**config.mk**
```make
export PLATFORM = ihp-sg13g2
export DESIGN_NAME = adc_lane_align
export DESIGN_NICKNAME = d
export VERILOG_FILES = /design/src/rtl/adc_lane_align.sv
export SDC_FILE = /design/constraint.sdc
export NUM_CORES = 1
export LEC_CHECK = 0
export BUFFER_PORTS_ARGS = -buffer_cell sg13g2_buf_2
export CORE_MARGIN = 17
export CORE_UTILIZATION = 35
export CTS_BUF_LIST = sg13g2_buf_2 sg13g2_buf_4 sg13g2_buf_8
export CTS_CLUSTER_SIZE = 4
export DETAILED_ROUTE_END_ITERATION = 8
export PLACE_DENSITY = 0.64
export SYNTH_ARGS = -nofsm -noshare
export SYNTH_HDL_FRONTEND = slang
export SYNTH_SLANG_ARGS = --single-unit
```
**constraint.sdc**
```tcl
create_clock -name DatClkDiv -period 3.29 [get_ports DatClkDiv]
set_input_delay 0.1645 -clock DatClkDiv [delete_from_list [all_inputs] [get_ports DatClkDiv]]
set_output_delay 0.1645 -clock DatClkDiv [all_outputs]
set_load 0.02 [all_outputs]
```
**src/rtl/adc_lane_align.sv**
```systemverilog
// ADC data-lane back end: per-lane training-word alignment via bitslip, then sign-extended samples.
// Optional ADC_LANE_OFFSET_BIN_EN: treat lane words as offset-binary on the datapath.
module adc_lane_align #(
  parameter int          ADC_BITS      = 14,
  parameter int          LANES         = 4,
  parameter logic [15:0] TRAIN_PATTERN = 16'h2A5F,
  parameter int          MATCH_COUNT   = 8,
  parameter int          SLIP_WAIT     = 3,
  parameter int          MAX_SLIPS     = ADC_BITS
) (
  input  logic                      DatClkDiv,
  input  logic                      DatRstn,
  input  logic                      FrmAlignDone,
  input  logic                      AlignStart,
  input  logic [LANES*ADC_BITS-1:0] LaneData,
  output logic [LANES-1:0]          LaneBitslip,
  output logic [LANES-1:0]          LaneLocked,
  output logic [LANES*16-1:0]       DatData,
  output logic                      DatValid,
  output logic                      DatAlignDone,
  output logic                      AlignFail
);

  localparam int                  SLIP_CW    = $clog2(MAX_SLIPS + 1);
  localparam logic [ADC_BITS-1:0] TRAIN_WORD = TRAIN_PATTERN[ADC_BITS-1:0];
  localparam logic [7:0]          MATCH_LAST = 8'(MATCH_COUNT);
  localparam logic [SLIP_CW-1:0]  SLIP_LAST  = SLIP_CW'(MAX_SLIPS);
  localparam logic [3:0]          WAIT_LAST  = 4'(SLIP_WAIT - 1);

  typedef enum logic [2:0] {IDLE, CHECK, SLIP, WAIT, LOCKED, FAIL} laneState_e;

  function automatic logic signed [15:0] signExtend(input logic [ADC_BITS-1:0] raw);
    logic signed [ADC_BITS-1:0] word;
    word = raw;
`ifdef ADC_LANE_OFFSET_BIN_EN
    word[ADC_BITS-1] = ~raw[ADC_BITS-1];
`endif
    return 16'(word);
  endfunction

  logic [LANES*ADC_BITS-1:0] rawQ_p1;
  logic [LANES*16-1:0]       datData_p2;
  logic [LANES-1:0]          laneFail;
  logic                      alignDone_p1;
  logic                      alignFail_p1;
  logic                      vld_p2;

  // Stage 1: raw deserialiser capture
  always_ff @(posedge DatClkDiv or negedge DatRstn) begin
    if (!DatRstn) rawQ_p1 <= '0;
    else          rawQ_p1 <= LaneData;
  end

  // Stage 2: sign-extended samples, lock/fail status, and valid
  always_ff @(posedge DatClkDiv or negedge DatRstn) begin
    if (!DatRstn) begin
      datData_p2   <= '0;
      alignDone_p1 <= 1'b0;
      alignFail_p1 <= 1'b0;
      vld_p2       <= 1'b0;
    end else begin
      for (int i = 0; i < LANES; i++)
        datData_p2[i*16 +: 16] <= signExtend(rawQ_p1[i*ADC_BITS +: ADC_BITS]);
      // Losing frame alignment clears status at once rather than waiting for the lanes to idle
      alignDone_p1 <= FrmAlignDone & (&LaneLocked);
      alignFail_p1 <= FrmAlignDone & (|laneFail);
      vld_p2       <= alignDone_p1;
    end
  end

  assign DatData      = datData_p2;
  assign DatAlignDone = alignDone_p1;
  assign AlignFail    = alignFail_p1;
  assign DatValid     = vld_p2;

  for (genvar i = 0; i < LANES; i++) begin : gLane
    laneState_e         state, stateNext;
    logic [7:0]         matchCnt, matchCntNext;
    logic [SLIP_CW-1:0] slipCnt, slipCntNext;
    logic [3:0]         waitCnt, waitCntNext;
    logic               isMatch;

    assign isMatch = (rawQ_p1[i*ADC_BITS +: ADC_BITS] == TRAIN_WORD);

    always_ff @(posedge DatClkDiv or negedge DatRstn) begin
      if (!DatRstn) begin
        state    <= IDLE;
        matchCnt <= '0;
        slipCnt  <= '0;
        waitCnt  <= '0;
      end else begin
        state    <= stateNext;
        matchCnt <= matchCntNext;
        slipCnt  <= slipCntNext;
        waitCnt  <= waitCntNext;
      end
    end

    always_comb begin
      stateNext    = state;
      matchCntNext = matchCnt;
      slipCntNext  = slipCnt;
      waitCntNext  = waitCnt;
      if (!FrmAlignDone || AlignStart) begin
        stateNext    = FrmAlignDone ? CHECK : IDLE;
        matchCntNext = '0;
        slipCntNext  = '0;
        waitCntNext  = '0;
      end else begin
        case (state)
          IDLE: begin
            stateNext    = CHECK;
            matchCntNext = '0;
            slipCntNext  = '0;
          end
          CHECK: begin
            if (matchCnt == MATCH_LAST) begin
              stateNext = LOCKED;
            end else if (isMatch) begin
              matchCntNext = matchCnt + 8'd1;
            end else begin
              matchCntNext = '0;
              stateNext    = (slipCnt == SLIP_LAST) ? FAIL : SLIP;
            end
          end
          SLIP: begin
            slipCntNext = slipCnt + 1'b1;
            waitCntNext = '0;
            stateNext   = WAIT;
          end
          WAIT: begin
            // Deserialiser output is unsettled here, so RawQ is not compared
            if (waitCnt == WAIT_LAST) stateNext = CHECK;
            else                      waitCntNext = waitCnt + 4'd1;
          end
          default: ;
        endcase
      end
    end

    assign LaneBitslip[i] = (state == SLIP);
    assign LaneLocked[i]  = (state == LOCKED);
    assign laneFail[i]    = (state == FAIL);
  end

endmodule

```
==> summary.txt, run 1 <==
Place
  – Dpl hpwl: ~17000 um
  – Place WS: about 1.7 ns
  – Port Buf Inserts: approximately 130
  – Routability cong.: approximately 0.52

Synthesis
  – Largest family of logic cells by synthesized area: simple AND/OR/NAND/NOR gates
  – XOR/XNOR Fraction of Synth Area: 0.406%
  – Mux share of post-synthesis cell area: between 1 and 1.5%
  – Post-synthesis compound-gate area fraction: 10.2%
  – Synthesized flop and latch total: approximately 190
  – Yosys warnings: 1
  – Synth area leaders: dfrbpq_1, o21ai_1, a21oi_1
  – Synth Instances: a little over 700
  – Main flop type after synthesis: dfrbpq_1
  – Mean Syn Cell Area: around 20 um2
  – Yosys top cell by area: dfrbpq_1
  – Synthesized cell area: roughly 14000 um2
  – Most frequent cell after synthesis: dfrbpq_1
  – Simple-gate portion of the synthesized area: 17.3%
  – Synth cell types: 35
  – Sequential share of the synthesized area: around two thirds
  – Top cell type's share of synthesized area: 65.4%
  – Synth cell count leaders: dfrbpq_1, o21ai_1, nor2_1, buf_1, a21oi_1
  – Syn nets: 769

Power and ir drop
  – Combinational power share: under 10%
  – Sw Share: between 10% and 20%
  – Switching pwr: 768 uW
  – Leak pwr: 1.55 uW
  – Pwr/cell area: a little under 300 nW/um2
  – Clock power frac: about a third
  – Overall Power: 5130 uW
  – Reg power frac: between 60% and 70%
  – Peak supply drop: 4.12 mV
  – Int Pwr: about 4400 uW

Setup path
  – Crit path kind: flop to flop
  – Max stage delay cell, worst path: nor3_1
  – Bufs and invs on worst path: 1
  – CP required: 3.48 ns
  – Arrival time at the worst endpoint: between 1.5 and 2 ns
  – Startpoint types: flop
  – Flop2flop setup slack: approximately 1.8 ns
  – Crit path top cell by count: a21o_1
  – CP Capture Type: flop
  – CP top delay family: simple AND/OR/NAND/NOR gates
  – Critical-path cell list: nor4_1 > nand3_1 > nor3_1 > buf_1 > a21o_1 > a21o_1
  – CP max FO: 7
  – CP peak stage delay: between 0.3 and 0.4 ns

STA
  – Unrepaired setup endpoints after global routing: false
  – Worst-Margin Slew: about 0.43 ns
  – Final Hold Viols: 0
  – Setup Viol. Count Final: 0
  – Period utilization: between 40 and 50%
  – Worst Hold Slack: between 0.06 and 0.07 ns
  – Final min period: roughly 1.5 ns
  – Achievable Freq: between 0.6 and 0.7 GHz
  – Fin. max-slew vios: 0
  – Pins over their fanout limit: 1
  – Final Skew: 0.0131 ns
  – Setup TNS: 0 ns
  – Post-route setup slack: 1.77 ns
  – Slew HR: roughly 83%

Global route
  – Pin count of the biggest net entering global routing: 17
  – First-pass GRT wire length: 37900 um
  – Busiest grt layer: Metal2
  – Congestion Overflow GR: 0
  – Routing usage on Metal2: 14.9%
  – GRT Metal3 Usage: roughly 8.6%
  – Vias in the first global route: 5888
  – Initial antenna violation count: 0
  – All-layer global routing usage: 5.72%
  – Metal4 usage: 0%

CTS
  – TritonCTS clock tree: done
  – Num CTS Buffers: approximately 50
  – Root buffer cell: buf_8
  – Cts repair resizes: 0
  – CTS clock-pin slew for the worst setup and hold paths: roughly 0.03 ns
  – CTS max path bufs: 3
  – H-Tree Depth: 5
  – Num Clock Sinks: 191
  – Worst skew pair latency: slightly above 0.3 ns
  – Hold-fix buffers at CTS: between 50 and 60
  – Setup bufs post-CTS: 0

Layout
  – Layout area overhead: 21.3%
  – Nets: ~1000
  – Ant diodes: 0
  – Share of cells above drive strength 1: 20.7%

Floorplanning
  – Well-Tap Cells: 0
  – Total core area: around 40000 um2
  – Die Y: 236 um
  – FP Rows: 53
  – Die width: 236 um
  – # IOs: between 100 and 150
  – Die area: 55800 um2
  – Initial Utilization: between 30% and 40%

Routing
  – Via count: ~5700
  – WL/cell: between 20 and 30 um
  – Initial DRC count: between 200 and 250
  – Drt drc: 0
  – Final wirelength: 24000 um
  – DRT antenna net count: 0
  – Vias per inst: ~6.1
  – Pre-antenna DRT Iters: 4

Outcome
  – Status: complete, but fails checks
  – Failing checks: fanout limit

Job
  – Max-cap viol count: 0

Min path
  – Hold WC Path Type: input port to async pin
==> layout make-up <==
type	instances	area, um2
fillers	2376	23000
flip-flops and latches	191	9360
multi-input cells	425	4180
repair buffers	241	2500
clock buffers	49	1160
inverters	31	171
clock inverters	1	5.44
==> worst reg2reg max path, stage delays in order, from the launching register on <==
cell and delay (ns):
dfrbpq_1 0.17, nor4_1 0.18, nand3_1 0.28, nor3_1 0.32, buf_1 0.23, a21o_1 0.14
a21o_1 0.10
==> routing by layer <==
layer | wire, um | vias up
Metal5 | 3 | -
Metal4 | 207 | 2
Metal3 | 9790 | 58
Metal2 | 14000 | 2554
Metal1 | - | 3064
==> power groups by stage <==
stage	Combinational [uW]	Sequential [uW]	Clock [uW]
3_5_place_dp	179	3220	0
3_3_place_gp	177	3220	0
4_1_cts	221	3190	1760
6_report	218	3190	1720
5_1_grt	238	3200	1860
2_1_floorplan	70.0	3230	0
==> path summary, 6_finish.rpt <==
kind,endpoint,from,depth (start not counted)
max in group asynchronous,rawQ_p1[20]$_DFF_PN0_,DatRstn,5
max,gLane[0].matchCnt[7]$_DFFE_PN0P_,rawQ_p1[12]$_DFF_PN0_,6
max reg2reg,gLane[0].matchCnt[7]$_DFFE_PN0P_,rawQ_p1[12]$_DFF_PN0_,6
min reg2reg,DatData[17]$_DFF_PN0_,rawQ_p1[15]$_DFF_PN0_,0
min,DatData[35]$_DFF_PN0_,DatRstn,1
min in group DatClkDiv,DatAlignDone$_DFF_PN0_,FrmAlignDone,2
==> registers in the layout, indices dropped and copies added, names as in the netlist <==
name / count
gLane.state: 12
DatValid: 1
gLane.matchCnt: 32
DatAlignDone: 1
gLane.waitCnt: 16
DatData: 56
AlignFail: 1
gLane.slipCnt: 16
rawQ_p1: 56
==> stage by stage <==
step	util (%)	cells	area, um2
CTS	43.0	938	17400
finish	43.0	938	17400
global placement	37.9	832	15300
detailed placement	37.9	832	15300
floorplan	-	709	14300
global route	43.0	938	17400
==> cell usage in the layout (no fill, tap or decap), types with 5 or more instances in the layout <==
cell type and count:
nor2b_1 20, and2_1 11, dlygate4sd3_1 56, or3_1 5, nor3_1 28, buf_1 51
nor2_1 50, dfrbpq_1 191, nand2_1 36, nor4_1 16, nand4_1 20, mux2_1 9
buf_2 134, a21oi_1 40, o21ai_1 56, or2_1 5, and4_1 13, a21o_1 24
inv_1 31, a22oi_1 25, nand2b_1 21, buf_8 49, nand3_1 27
==> cells by family after synthesis <==
logic type / after synthesis
AND/OR/NAND/NOR: 265
flip-flops: 191
AO/OA/AOI/OAI: 146
XOR/XNOR: 4
multiplexers: 10
buffers and inverters: 93
Power figures use the tool's default switching activity.
==> run 2: changes to the inputs <==
- clock period: 3.29 -> 1.5 ns (I/O delays scaled with it)
==> run 2 against run 1 <==
- the flow still finishes with violations (fanout limit)
- first-iteration DRC count increased by 3.9%
- combinational power grew 130%
- sequential share of layout area fell by 0.61 points
- sequential power up 120%
- non-clock buffer count rose by 19
- utilization up 0.49 points
- register-to-register slack worse by 1.6 ns
- global-route usage is essentially flat
- final cell count up 2.0%
- clock skew is 0.0026 ns lower
- die area unchanged
- highest routed layer is now Metal4
==> summary.txt, run 2 (synthesis gave the netlist of run 1 again) <==
Global route
  – All-layer global routing usage: 5.72% (about the same)
  – Vias in the first global route: 5986 (was 5888)
  – Initial antenna violation count: 0 (unchanged)
  – Pin count of the biggest net entering global routing: 17 (unchanged)
  – First-pass GRT wire length: 38000 um (was 37900 um)
  – Congestion Overflow GR: 0 (unchanged)

Setup path
  – Arrival time at the worst endpoint: 1.60 ns (was 1.72 ns)
  – Startpoint types: input port (was flop)
  – CP required: 1.68 ns (was 3.48 ns)
  – Flop2flop setup slack: 0.15 ns (was 1.77 ns)
  – Crit path top cell by count: buf_2 (was a21o_1)
  – R2R Path End: gLane[0].state[0]$_DFFE_PN0P_ (was gLane[0].matchCnt[7]$_DFFE_PN0P_)
  – CP max FO: 8 (was 7)
  – CP peak stage delay: 0.37 ns (was 0.32 ns)
  – FF-to-FF Start: gLane[0].state[0]$_DFFE_PN0P_ (was rawQ_p1[12]$_DFF_PN0_)
  – Max stage delay cell, worst path: dlygate4sd3_1 (was nor3_1)
  – Critical-path cell list: dlygate4sd3_1 > buf_2 > nor2b_2 > buf_1 > nand3_1 > buf_4 > nor3_1 > buf_2 > nand4_1 > o21ai_1 (was nor4_1 > nand3_1 > nor3_1 > buf_1 > a21o_1 > a21o_1)
  – CP Capture Type: flop (unchanged)
  – Crit path from: FrmAlignDone (was rawQ_p1[12]$_DFF_PN0_)
  – Crit path kind: input port to flop (was flop to flop)
  – R2R cell count: 5 (was 6)

Layout
  – Nets: 1018 (was 999)
  – Most frequent cells in the layout: dfrbpq_1, buf_2, buf_1, dlygate4sd3_1, o21ai_1 (was dfrbpq_1, buf_2, o21ai_1, dlygate4sd3_1, buf_1)
  – Number of fill cells: 2357 (was 2376)
  – Layout area overhead: 22.7% (was 21.3%)
  – Ant diodes: 0 (unchanged)
  – Area of the multi-input gates: 4180 um2 (unchanged)
  – Register area: 9360 um2 (unchanged)
  – Most common cell after layout, fill and taps aside: dfrbpq_1 (unchanged)
  – Share of cells above drive strength 1: 21.2% (was 20.7%)

CTS
  – CTS clock-pin slew for the worst setup and hold paths: 0.03 ns (about the same)
  – H-Tree Depth: 5 (unchanged)
  – Num Clock Sinks: 191 (unchanged)
  – Root buffer cell: buf_8 (unchanged)
  – CTS max path bufs: 3 (unchanged)
  – TritonCTS clock tree: done (unchanged)
  – Num CTS Buffers: 49 (unchanged)
  – Cts repair resizes: 0 (unchanged)
  – Worst skew pair latency: 0.31 ns (about the same)

Routing
  – Drt drc: 0 (unchanged)
  – Vias per inst: 5.95 (was 6.05)
  – Pre-antenna DRT Iters: 4 (unchanged)
  – Initial DRC count: 239 (was 230)
  – WL/cell: 25.0 um (was 25.5 um)
  – Via count: 5698 (was 5678)
  – Final wirelength: 24000 um (unchanged)
  – Metal4 wire length: 328 um (was 207 um)
  – WL Metal2: 14200 um (was 14000 um)
  – DRT antenna net count: 0 (unchanged)
  – Routed wl Metal3: 9460 um (was 9790 um)

STA
  – Final min period: 1.42 ns
  – Final Skew: 0.0104 ns (was 0.0131 ns)
  – Slew HR: 85.8% (was 83.0%)
  – Worst-Margin Slew: 0.355 ns (was 0.427 ns)
  – Final Hold Viols: 0 (unchanged)
  – Achievable Freq: about 0.7 GHz
  – Setup TNS: 0 ns (unchanged)
  – Fin. max-slew vios: 0 (unchanged)
  – Period utilization: a little over nine tenths
  – Unrepaired setup endpoints after global routing: false (unchanged)
  – Setup Viol. Count Final: 0 (unchanged)
  – Pins over their fanout limit: 1 (unchanged)

Outcome
  – Failing checks: fanout limit (unchanged)
  – Status: complete, but fails checks (unchanged)

Floorplanning
  – Die area: 55800 um2 (unchanged)
  – Well-Tap Cells: 0 (unchanged)
  – Initial Utilization: 35.4% (unchanged)
  – Die width: 236 um (unchanged)
  – Total core area: 40400 um2 (unchanged)
  – Die Y: 236 um (unchanged)
  – FP Rows: 53 (unchanged)
  – # IOs: 135 (unchanged)

Place
  – Routability cong.: 0.518 (about the same)
  – Port Buf Inserts: 134 (unchanged)
  – Dpl hpwl: 17100 um (was 17400 um)

Job
  – Max-cap viol count: 0 (unchanged)

Power and ir drop
  – Leak pwr: 1.55 uW (about the same)
  – Overall Power: 11200 uW (was 5130 uW)
  – Peak supply drop: 6.79 mV (was 4.12 mV)
  – Pwr/cell area: 640 nW/um2 (was 296 nW/um2)

Min path
  – Min-Delay Endpoint: gLane[3].state[0]$_DFFE_PN0P_
  – Hold WC Path Type: input port to flop (was input port to async pin)
  – Hold Path Depth: 3
  – HP Start: AlignStart
## run 2: changes by cell type in the layout (fill, tap and decap cells not counted)
| cell | delta |
|---|---|
| buf_1 | +9 |
| buf_2 | +6 |
| buf_4 | +1 |
| buf_8 | +2 |
| dlygate4sd3_1 | +1 |
## run 2: worst max-delay path by stage
stage,end,slack [ns]
final,gLane[1].matchCnt[2]$_DFFE_PN0P_,0.08
after global routing,gLane[2].matchCnt[7]$_DFFE_PN0P_,0.02
after CTS,gLane[1].state[1]$_DFFE_PN0P_,0.04
after detailed placement,gLane[1].state[1]$_DFFE_PN0P_,0.12
after global placement,gLane[1].state[1]$_DFFE_PN0P_,0.15
after floorplan,gLane[2].state[1]$_DFFE_PN0P_,0.32
## run 2: layer usage
layer / GRT usage (%) / vias to the layer above / part of all wire, %
Metal5: 0 / - / 0
Metal4: 0 / 0 / 1.4
Metal3: 8.48 / 44 / 40
Metal2: 15.1 / 2551 / 59
Metal1: - / 3103 / -
## run 2: stage by stage
| step | hold WS (ns) | util, % | std cells | setup WS (ns) | cell area, um2 |
|---|---|---|---|---|---|
| after floorplan | 0.107 | - | 709 | 0.324 | 14300 |
| after global placement | 0.166 | 38.2 | 847 | 0.151 | 15400 |
| after detailed placement | 0.166 | 38.2 | 847 | 0.116 | 15400 |
| after CTS | 0.0581 | 43.4 | 954 | 0.0381 | 17500 |
| after global routing | 0.0625 | 43.5 | 957 | 0.0162 | 17600 |
| final | 0.0703 | 43.5 | 957 | 0.0792 | 17600 |
## run 2: layout make-up
type                    instances  area share [%]
clock buffers                  49            6.58
clock inverters                 1          0.0310
inverters                      31           0.971
multi-input cells             425            23.8
flip-flops and latches        191            53.3
repair buffers                260            15.4
## run 2: where the power goes
| group | switching (uW) | internal, uW |
|---|---|---|
| Sequential | 41.5 | 6960 |
| Clock | 1360 | 2390 |
| Combinational | 262 | 236 |
## run 2: timing repair
| action | in CTS | in global routing |
|---|---|---|
| hold buffers | 57 | 0 |
| setup buffers | 0 | 3 |
| hold endpoints to repair | 58 | 0 |
| setup endpoints to repair | 0 | 9 |
## run 2: critical path, delay by kind of cell
kind	cells	cell delay, ns
compound gates	1	0.06
buf+inv	5	0.89
simple gates	4	0.57
==> run 3: changes to the inputs <==
- ABC_AREA: unset -> 1
- CELL_PAD_IN_SITES_DETAIL_PLACEMENT: unset -> 0
- CELL_PAD_IN_SITES_GLOBAL_PLACEMENT: unset -> 1
- PLACE_DENSITY: 0.64 -> 0.75
- REMOVE_ABC_BUFFERS: unset -> 1
==> run 3 against run 2 <==
- the flow still finishes with violations (fanout limit)
- largest cell class unchanged
- fmax increased by 4.7%
- via count increased by 1.6%
- clock skew decreased by 0.00083 ns
- die area decreased by 1.1%
- critical path depth increased by 1
- worst hold slack improved by 0.022 ns
- sequential cell count unchanged
- non-clock buffer count decreased by 20
- final cell count increased by 12%
==> summary.txt, run 3 <==
Power and ir drop
  – Peak supply drop: 11.5 mV (was 6.79 mV)
  – Reg power frac: 62.1% (was 62.2%)
  – Clock power frac: 33.5% (was 33.3%)
  – Sw Share: 15.3% (was 14.8%)
  – Switching pwr: 1740 uW (was 1660 uW)
  – Pwr/cell area: 639 nW/um2 (was 640 nW/um2)
  – Int Pwr: 9600 uW (was 9590 uW)
  – Combinational power share: 4.4% (about the same)
  – Overall Power: 11300 uW (was 11200 uW)
  – Leak pwr: 1.47 uW (was 1.55 uW)

Synthesis
  – Synthesized cell area: 14100 um2 (was 14300 um2)
  – Mux share of post-synthesis cell area: 0% (was 1.28%)
  – Simple-gate portion of the synthesized area: 21.8% (was 17.3%)
  – Largest family of logic cells by synthesized area: simple AND/OR/NAND/NOR gates (unchanged)
  – Post-synthesis compound-gate area fraction: 5.82% (was 10.2%)
  – Synth cell types: 27 (was 35)
  – XOR/XNOR Fraction of Synth Area: 1.64% (was 0.406%)
  – Top cell type's share of synthesized area: 66.2% (was 65.4%)
  – Synth area leaders: dfrbpq_1, nand2_1, nor2_1 (was dfrbpq_1, o21ai_1, a21oi_1)
  – Synth cell count leaders: dfrbpq_1, nand2_1, inv_1, nor2_1, o21ai_1 (was dfrbpq_1, o21ai_1, nor2_1, buf_1, a21oi_1)
  – Yosys top cell by area: dfrbpq_1 (unchanged)
  – Synth Instances: 792 (was 709)
  – Mean Syn Cell Area: 17.8 um2 (was 20.2 um2)
  – Sequential share of the synthesized area: 66.2% (was 65.4%)
  – Yosys warnings: 1 (unchanged)
  – Synthesized flop and latch total: 191 (unchanged)
  – Main flop type after synthesis: dfrbpq_1 (unchanged)

Layout
  – Final Non-Filler Cells: 1068 (was 957)
  – Nets: 1129 (was 1018)
  – Number of fill cells: 2320 (was 2357)
  – Ant diodes: 0 (unchanged)
  – Fin util: 45.0% (was 43.5%)
  – Most frequent cells in the layout: dfrbpq_1, nand2_1, buf_2, inv_1, nor2_1 (was dfrbpq_1, buf_2, buf_1, dlygate4sd3_1, o21ai_1)
  – Layout area overhead: 25.5% (was 22.7%)
  – Share of cells above drive strength 1: 19.4% (was 21.2%)

Global route
  – Initial antenna violation count: 0 (unchanged)
  – First-pass GRT wire length: 41000 um (was 38000 um)
  – Vias in the first global route: 6103 (was 5986)
  – Pin count of the biggest net entering global routing: 17 (unchanged)
  – All-layer global routing usage: 6.34% (was 5.72%)
  – Congestion Overflow GR: 0 (unchanged)

STA
  – Post-route setup slack: 0.143 ns (was 0.0792 ns)
  – Setup TNS: 0 ns (unchanged)
  – Pins over their fanout limit: 1 (unchanged)
  – Final Hold Viols: 0 (unchanged)
  – Final min period: 1.36 ns (was 1.42 ns)
  – Final Skew: 0.00960 ns (was 0.0104 ns)
  – Period utilization: 90.5% (was 94.7%)
  – Setup Viol. Count Final: 0 (unchanged)
  – Achievable Freq: 0.737 GHz (was 0.704 GHz)
  – Fin. max-slew vios: 0 (unchanged)
  – Slew HR: 86.2% (was 85.8%)
  – Unrepaired setup endpoints after global routing: false (unchanged)
  – Worst-Margin Slew: 0.345 ns (was 0.355 ns)

CTS
  – CTS clock-pin slew for the worst setup and hold paths: 0.03 ns (about the same)
  – Hold-fix buffers at CTS: 58 (was 57)
  – CTS max path bufs: 3 (unchanged)
  – Cts repair resizes: 0 (unchanged)
  – TritonCTS clock tree: done (unchanged)
  – H-Tree Depth: 5 (unchanged)
  – Worst skew pair latency: 0.31 ns (about the same)
  – Root buffer cell: buf_8 (unchanged)
  – Setup bufs post-CTS: 0 (unchanged)
  – Num Clock Sinks: 191 (unchanged)
  – Num CTS Buffers: 49 (unchanged)

Routing
  – Initial DRC count: 256 (was 239)
  – Via count: 5789 (was 5698)
  – Pre-antenna DRT Iters: 4 (unchanged)
  – DRT antenna net count: 0 (unchanged)
  – Drt drc: 0 (unchanged)
  – Vias per inst: 5.42 (was 5.95)
  – Final wirelength: 25900 um (was 24000 um)
  – WL/cell: 24.2 um (was 25.0 um)

Min path
  – Hold WC Path Type: input port to flop (unchanged)

Floorplanning
  – Initial Utilization: 35.8% (was 35.4%)
  – Well-Tap Cells: 0 (unchanged)
  – Die area: 55200 um2 (was 55800 um2)
  – Die width: 235 um (was 236 um)
  – # IOs: 135 (unchanged)
  – Total core area: 39400 um2 (was 40400 um2)
  – FP Rows: 52 (was 53)
  – Die Y: 235 um (was 236 um)

Setup path
  – Flop2flop setup slack: 0.24 ns (was 0.15 ns)
  – Arrival time at the worst endpoint: 1.54 ns (was 1.60 ns)
  – CP max FO: 6 (was 8)
  – Crit path kind: input port to flop (unchanged)
  – Startpoint types: input port (unchanged)
  – CP required: 1.68 ns (about the same)
  – CP Capture Type: flop (unchanged)

Place
  – Placed insts: 960 (was 847)
  – Place WS: 0.224 ns (was 0.116 ns)
  – Dpl hpwl: 19400 um (was 17100 um)
  – Routability cong.: 0.502 (was 0.518)
  – Port Buf Inserts: 134 (unchanged)

Outcome
  – Status: complete, but fails checks (unchanged)
  – Failing checks: fanout limit (unchanged)

Job
  – Max-cap viol count: 0 (unchanged)
run 3: cell count changes in the layout (fill, tap and decap cells not counted), moves of 9 or more:
| cell | delta |
|---|---|
| nand4_1 | -15 |
| xnor2_1 | +12 |
| buf_1 | -18 |
| nor2_1 | +26 |
| inv_1 | +61 |
| mux2_1 | -9 |
| nor4_1 | -15 |
| a21o_1 | -23 |
| nand2_1 | +155 |
| and4_1 | -13 |
| nand3_1 | +18 |
| a22oi_1 | -22 |
| nor2b_1 | -12 |
run 3: worst paths after layout:
path / start / endpoint / cells past startpoint
worst max register to register: gLane[1].state[0]$_DFFE_PN0P_ / gLane[1].matchCnt[7]$_DFFE_PN0P_ / 7
max in group asynchronous: DatRstn / DatData[35]$_DFF_PN0_ / 5
worst max-delay path: FrmAlignDone / gLane[0].state[0]$_DFFE_PN0P_ / 11
worst min register to register: rawQ_p1[23]$_DFF_PN0_ / DatData[25]$_DFF_PN0_ / 0
min in group asynchronous: DatRstn / gLane[3].slipCnt[1]$_DFFE_PN0P_ / 2
worst min-delay path: AlignStart / gLane[3].state[2]$_DFFE_PN0P_ / 4
run 3: kinds of logic (layout without fill, tap and decap cells):
kind of cell | after synthesis | in the layout
compound gates | 89 | 89
xor+xnor | 16 | 16
buf+inv | 109 | 385
flops | 191 | 191
simple gates | 387 | 387
run 3: power groups by stage:
stage / registers (uW) / clock network (uW) / logic [uW]
4_1_cts: 7040 / 3900 / 499
5_1_grt: 7060 / 4120 / 541
3_5_place_dp: 7100 / 0 / 403
2_1_floorplan: 7130 / 0 / 104
6_report: 7040 / 3800 / 494
3_3_place_gp: 7090 / 0 / 401
run 3: layer usage:
layer   global-route usage, %  routed length (um)
Metal5                      0                   0
Metal3                   9.88               11000
Metal2                   16.1               14700
Metal4                      0                 240
run 3: per-stage QoR:
stage	hold WS [ns]	cell area, um2
after floorplan	0.107	14000
after global placement	0.166	15600
after detailed placement	0.166	15600
after CTS	0.0771	17700
after global routing	0.103	17700
final	0.0922	17700
run 3: cell type report:
cell class	count	area, um2	area share, %
clock inverter	1	5.44	0.0307
sequential	191	9360	52.8
timing repair buffer	240	2550	14.4
inverter	95	528	2.98
clock buffer	49	1160	6.52
multi-input combinational	492	4140	23.3
run 3: critical path, cell delays in order:
cell and delay, ns:
dlygate4sd3_1 0.35, buf_2 0.11, inv_2 0.07, nor2_2 0.12
inv_2 0.07, buf_1 0.12, nor2_1 0.16, nand3_1 0.23
nand2_1 0.11, nand2_1 0.07, nand2_1 0.04
